--- src/rtl/alu_cmd_sequencer.sv ---
// Command FIFO in front of the 8-bit combinational ALU. The head entry drives
// the ALU inputs; each pop captures the ALU result into an output register
// that is handed downstream over a valid/ready handshake.
module alu_cmd_sequencer #(
  parameter int DEPTH = 4,
  parameter int PTR_W = 2
) (
  input  logic             clk,
  input  logic             rst,
  input  logic             cmd_valid,
  output logic             cmd_ready,
  input  logic [7:0]       cmd_a,
  input  logic [7:0]       cmd_b,
  input  logic [2:0]       cmd_op,
  output logic [7:0]       alu_a,
  output logic [7:0]       alu_b,
  output logic [2:0]       alu_s,
  input  logic [8:0]       alu_out,
  output logic             res_valid,
  input  logic             res_ready,
  output logic [8:0]       res_data,
  output logic [2:0]       res_op,
  output logic [PTR_W:0]   fifo_count
);

  localparam logic [PTR_W:0]   FULL_CNT = (PTR_W+1)'(DEPTH);
  localparam logic [PTR_W:0]   CNT_ONE  = (PTR_W+1)'(1);
  localparam logic [PTR_W-1:0] PTR_ONE  = PTR_W'(1);

  typedef struct packed {
    logic [7:0] a;
    logic [7:0] b;
    logic [2:0] op;
  } cmd_t;

  cmd_t             mem [DEPTH];
  cmd_t             head;
  logic [PTR_W-1:0] wr_ptr;
  logic [PTR_W-1:0] rd_ptr;
  logic             empty;
  logic             push;
  logic             pop;

  // Ready and pop both look only at the registered count, so a full FIFO
  // cannot accept in the same cycle it frees a slot, and an empty FIFO
  // cannot pop the command arriving in the same cycle.
  assign empty     = (fifo_count == '0);
  assign cmd_ready = (fifo_count != FULL_CNT);
  assign push      = cmd_valid && cmd_ready;
  assign pop       = !empty && (!res_valid || res_ready);

  assign head  = mem[rd_ptr];
  assign alu_a = empty ? 8'h00 : head.a;
  assign alu_b = empty ? 8'h00 : head.b;
  assign alu_s = empty ? 3'b000 : head.op;

  // Command storage; contents need no reset because the count gates their use.
  always_ff @(posedge clk) begin
    if (!rst && push) begin
      mem[wr_ptr] <= '{a: cmd_a, b: cmd_b, op: cmd_op};
    end
  end

  // Pointers and occupancy.
  always_ff @(posedge clk) begin
    if (rst) begin
      wr_ptr     <= '0;
      rd_ptr     <= '0;
      fifo_count <= '0;
    end else begin
      if (push) wr_ptr <= wr_ptr + PTR_ONE;
      if (pop)  rd_ptr <= rd_ptr + PTR_ONE;
      case ({push, pop})
        2'b10:   fifo_count <= fifo_count + CNT_ONE;
        2'b01:   fifo_count <= fifo_count - CNT_ONE;
        default: fifo_count <= fifo_count;
      endcase
    end
  end

  // Result register: capture the full 9-bit ALU result on pop, release on handshake.
  always_ff @(posedge clk) begin
    if (rst) begin
      res_valid <= 1'b0;
      res_data  <= '0;
      res_op    <= '0;
    end else if (pop) begin
      res_valid <= 1'b1;
      res_data  <= alu_out;
      res_op    <= head.op;
    end else if (res_valid && res_ready) begin
      res_valid <= 1'b0;
    end
  end

endmodule

--- config.mk ---
export PLATFORM = asap7
export DESIGN_NAME = alu_cmd_sequencer
export DESIGN_NICKNAME = d
export VERILOG_FILES = /design/src/rtl/alu_cmd_sequencer.sv
export SDC_FILE = /design/constraint.sdc
export NUM_CORES = 1
export LEC_CHECK = 0
export ABC_AREA = 1
export ABC_CLOCK_PERIOD_IN_PS = 190
export BUFFER_PORTS_ARGS = -buffer_cell BUFx2_ASAP7_75t_R
export CORE_MARGIN = 1
export CORE_UTILIZATION = 40
export CORNER = BC
export DETAILED_ROUTE_END_ITERATION = 10
export RECOVER_POWER = 50
export SLEW_MARGIN = 5
export SYNTH_ARGS = -nofsm -noshare
export SYNTH_HDL_FRONTEND = slang
export SYNTH_SLANG_ARGS = --single-unit
--- constraint.sdc ---
# times in ps, capacitances in fF
create_clock -name clk -period 190 [get_ports clk]
set_input_delay 9.5 -clock clk [delete_from_list [all_inputs] [get_ports clk]]
set_output_delay 9.5 -clock clk [all_outputs]
set_load 2 [all_outputs]
After elaboration in Yosys (flattened, before gate mapping)
Memory sizes are Yosys's and may differ from the RTL's. A register that Yosys moved wholly into a read port is not among the register bits.
Index checks and enable logic that the tools add are counted.
{ "classes": {"addsub": 4, "eq_ne": 3, "mux": 10, "reduce_logical": 11} }
{ "op_table": {"columns": ["cell", "count"], "rows": [
  ["8-bit 2-to-1 mux", 2],
  ["3-bit one-hot mux with 2 select lines", 1],
  ["2-bit by 1-bit adder with 2-bit output, second input constant", 2],
  ["1-bit logical AND", 4],
  ["1-bit 2-to-1 mux", 4],
  ["2-bit 2-to-1 mux", 2],
  ["2-bit nonzero test", 2],
  ["3-bit by 1-bit adder with 3-bit output, second input constant", 1],
  ["1-bit logical NOT", 3],
  ["3-bit logical NOT", 1],
  ["3-bit 2-to-1 mux", 1],
  ["3-bit != test, second input constant", 1],
  ["3-bit by 1-bit subtractor with 3-bit output, second input constant", 1],
  ["2-bit by 1-bit equality test with 1-bit output, second input constant", 1],
  ["2-bit equality test, second input constant", 1],
  ["1-bit logical OR", 1]
]} }
{ "word_totals": {"wordCells": 35, "mem_count": 1, "register_bits": 20, "ram_bits": 76, "input_bits": 32, "out_inout_bits": 36} }
{ "memory_table": {"columns": ["memory", "words", "width", "rd", "rd_ports_with_merged_regs", "write_ports", "line_no", "text"], "rows": [
  ["mem", 4, 19, 1, 1, 1, "36", "cmd_t mem [DEPTH];"]
]} }

Logic depth before layout (Yosys ltp)
{ "depth": {"word_depth": 5, "depth_mapped": 9, "depth_no_buf": 7} }

Worst setup path before layout
No wires, ideal clock.
{ "synth_path": {"path_kind": "register -> register", "start": "reg fifo_count[1]", "end": "mem mem[0][8] in the netlist's numbering", "t_arrival_ps": 182.8, "setup_slack_ps": -7.8, "path_stages_with_launch": 8, "n_path_buf": 2, "synth_period_minus_slack_ps": 197.8, "t_required_ps": 174.9, "path_cell_list": "DFFHQNx1 > NAND2x2 > OAI21x1 > OR3x1 > BUFx6f > BUFx6f > NAND2x1 > OA21x2"} }
{ "synth_between": {"elab_chain_len": 5} }
{ "synth_rtl": {"columns": ["element", "line_no", "text"], "rows": [
  ["start, declared", "23", "output logic [PTR_W:0] fifo_count"],
  ["start signal, assigned", "74", "2'b10: fifo_count <= fifo_count + CNT_ONE;"],
  ["start signal, assigned", "75", "2'b01: fifo_count <= fifo_count - CNT_ONE;"],
  ["start signal, assigned", "76", "default: fifo_count <= fifo_count;"],
  ["3-bit != test", "48", "assign cmd_ready = (fifo_count != FULL_CNT);"],
  ["1-bit logical AND", "49", "assign push = cmd_valid && cmd_ready;"],
  ["1-bit logical AND", "59", "if (!rst && push) begin"],
  ["1-bit 2-to-1 mux", "59", null],
  ["1-bit 2-to-1 mux (not written as such)", "60", "mem[wr_ptr] <= '{a: cmd_a, b: cmd_b, op: cmd_op};"],
  ["end, declared", "36", null]
]} }
Every way passes these cells.

==> out/summary.md <==
• Avg WL per Cell: 1.75 um
• outcome: finished with violations
• worst slew margin relative to its limit: 85.8%
• CTS tree: built
• final design area excluding fillers: 82.7 um^2
• GRT Max-Usage Layer: M2
• Worst R2R Start: fifo_count[0]
• remaining antenna violation count: 0
• WP data required: 181 ps
• antenna diode count: 0
• net switching power of the design: 1.55 mW
• Max Cap Viol: 0
• cell count of the worst hold path: 5
• peak supply drop: 0.00886 V
• element type at the critical path start: register
• Area growth, synth to finish: 25.0%
• Final GP Congestion: 0.522
• via count: 4881
• total DRC errors in the routed layout: 0
• number of global-route vias before repair: 4738
• Final Critical Period: 204 ps
• switching part of the total: 36.7%
• initial drt markers: 75
• Post-Synthesis Net Count: 562
• Crit. End Element: output port
• highest attainable clock frequency: 4.91 GHz
• clock-pin slew reported for the worst setup and hold paths after clock tree synthesis: 19 ps
• iteration count of the initial detailed-routing pass: 2
• placeable core region: 162 um^2
• total number of yosys warnings: 1
• # H-tree levels: 3
• Global Route M3 Usage: 14.8%
• cells on worst reg2reg path: 9
• Post-Synthesis Cells: 530
• clock root buffer: BUFx4_ASAP7_75t_R
• number of register bits inferred by synthesis: 98
• Static Leak: 49.5 nW
• cell area after synthesis: 66.2 um^2
• unrepaired setup endpoints after global routing: true
• final clock period utilization by the worst path: 107%
• clock network latency to the later pin of the worst-skew pair: 48 ps
• critical path class: register to output port
• Sequential Power Share: 38.3%
• sequential element share of the synthesized area: 43.2%
• clock network fraction of design power: 9.4%
• global routing usage summed across all routing layers: 7.38%
• Post-DP HPWL: 871 um
• commonest non-fill, non-tap cell in the layout: BUFx2_ASAP7_75t_R
• number of clock sinks: 98
• Crit Path Max Fanout: 20
• critical path capture point: alu_s[1]
• number of standard-cell rows in the floorplan: 47
• utilization after layout: 50.9%
• Final Slew Violations: 0
• Gate power share: 52.3%
• Reg2Reg Capture Point: mem[1][2]
• Vert. Die Dim: 14.9 um
• M2 usage: 16.5%
• Port Buffers: 67
• pin count of the biggest net entering global routing: 21
• commonest non-fill, non-tap cells in the layout: BUFx2_ASAP7_75t_R, AO21x1_ASAP7_75t_R, DFFHQNx1_ASAP7_75t_R
• reg-to-reg setup timing slack: 2 ps
• # IOs: 68
• wire length of the first global-routing pass: 2140 um
• Hold Vio Cnt, Final: 0
• Bufs on Longest Clock Path: 2
• Die Area: 221 um^2
• Layout Skew: 2.77 ps
• initial core utilization: 40.7%
• M4 global-route usage: 2.03%
• Cell Pwr Density: 51200 nW/um^2
• internal cell power: 2.68 mW
• fraction of final layout cells with drive strength greater than 1: 38.1%
• failing checks: negative setup slack
• CTS Buf Count: 9
• average footprint of a synthesized cell: 0.125 um^2
• aggregate global routing overflow: 0
• Routed Wire Length: 1380 um
• standard cell area after detailed placement: 73.3 um^2
• Tightest Pin Transition: 45.5 ps
• number of nets at the end of the flow: 729
• arrival time at the worst endpoint: 194 ps
• vias per cell: 6.16
• Hold Path Class: input pin to register
• Die W: 14.9 um
• Netlist cell types: 22
• Final setup viols: 19
• final setup slack of the worst path: -13.8 ps
• Final Hold Slack: 1.40 ps
-- cells in the mapped netlist --
master | n | share of area [%]
NAND2x1_ASAP7_75t_R | 62 | 8.2
AND2x2_ASAP7_75t_R | 5 | 0.66
INVx1_ASAP7_75t_R | 80 | 5.3
BUFx3_ASAP7_75t_R | 5 | 0.66
OAI21x1_ASAP7_75t_R | 41 | 7.2
NAND3x1_ASAP7_75t_R | 2 | 0.48
BUFx2_ASAP7_75t_R | 18 | 2.0
BUFx6f_ASAP7_75t_R | 9 | 2.0
INVx3_ASAP7_75t_R | 1 | 0.11
OA21x2_ASAP7_75t_R | 43 | 6.6
AO21x1_ASAP7_75t_R | 98 | 13
BUFx4f_ASAP7_75t_R | 2 | 0.35
AOI21x1_ASAP7_75t_R | 21 | 3.7
OR2x2_ASAP7_75t_R | 1 | 0.13
AND3x1_ASAP7_75t_R | 4 | 0.53
DFFHQNx1_ASAP7_75t_R | 98 | 43
NAND2x2_ASAP7_75t_R | 4 | 0.88
OR3x1_ASAP7_75t_R | 1 | 0.13
NOR2x1_ASAP7_75t_R | 30 | 4.0
OR4x1_ASAP7_75t_R | 3 | 0.46
XNOR2x2_ASAP7_75t_R | 1 | 0.24
NOR2x2_ASAP7_75t_R | 1 | 0.22
-- area by class of cell --
| cell class | count | area [um^2] |
|---|---|---|
| inverter | 81 | 3.60 |
| fill | 881 | 79.7 |
| multi-input combinational | 318 | 31.1 |
| timing repair buffer | 189 | 15.4 |
| tap | 94 | 2.74 |
| clock buffer | 13 | 1.30 |
| sequential | 98 | 28.6 |
-- registers in the layout, indices dropped and copies added, names as in the netlist, named ones only --
name	flops
mem	76
res_valid	1
res_data	9
wr_ptr	2
res_op	3
fifo_count	3
rd_ptr	2
-- cells by family after synthesis --
logic type	count (synthesis)	share of synthesized area (%)
AND/OR/NAND/NOR	113	15.7
AO/OA/AOI/OAI	203	30.5
XOR/XNOR	1	0.242
buffers and inverters	115	10.4
flip-flops	98	43.2
-- worst max-delay path, cell delays in order (launching register included) --
cell	delay [ps]
DFFHQNx1_ASAP7_75t_R	48
BUFx6f_ASAP7_75t_R	24
AO21x1_ASAP7_75t_R	18
AO21x1_ASAP7_75t_R	16
OA21x2_ASAP7_75t_R	15
NOR2x1_ASAP7_75t_R	8
BUFx3_ASAP7_75t_R	14
-- metal layers --
| layer | wire length (um) | vias up |
|---|---|---|
| M4 | 96 | 43 |
| M7 | 0 | - |
| M3 | 656 | 196 |
| M6 | 0 | 0 |
| M1 | - | 2026 |
| M2 | 590 | 2616 |
| M5 | 41 | 0 |
-- power groups by stage --
stage	combinational (mW)	clock (mW)	sequential [mW]
after floorplan	1.66	0	1.63
after global placement	2.03	0	1.66
after detailed placement	2.04	0	1.66
after CTS	2.21	0.401	1.62
after global routing	2.33	0.425	1.64
final	2.22	0.397	1.62
-- how the worst min path moves through the flow --
stage                    from  slack (ps)    endpoint
floorplan           cmd_op[0]          13   mem[1][0]
global placement     cmd_b[0]          28   mem[1][3]
detailed placement   cmd_a[0]          28  mem[1][11]
CTS                 cmd_valid         0.2   wr_ptr[0]
global route        cmd_valid         0.5   wr_ptr[0]
finish              cmd_valid           1   wr_ptr[0]
-- per-stage QoR --
stage	worst slack, ps	total power [mW]	instances	setup TNS, ps
final	-13.8	4.24	793	-213
after global routing	-23.5	4.39	793	-418
after CTS	-14.6	4.24	781	-220
after detailed placement	7.66	3.70	684	0
after global placement	10.2	3.68	684	0
after floorplan	-5.08	3.29	530	-50.6
-- timing repair --
item / in CTS / in global routing
resized for setup: 30 / 11
endpoints found under the setup margin: 19 / 45
pin swaps: 6 / 5
hold buffers: 78 / 2
endpoints found under the hold margin: 93 / 3
setup buffers: 5 / 5
gates cloned: 2 / 5
Note: power is estimated with default switching activity, not from simulation.
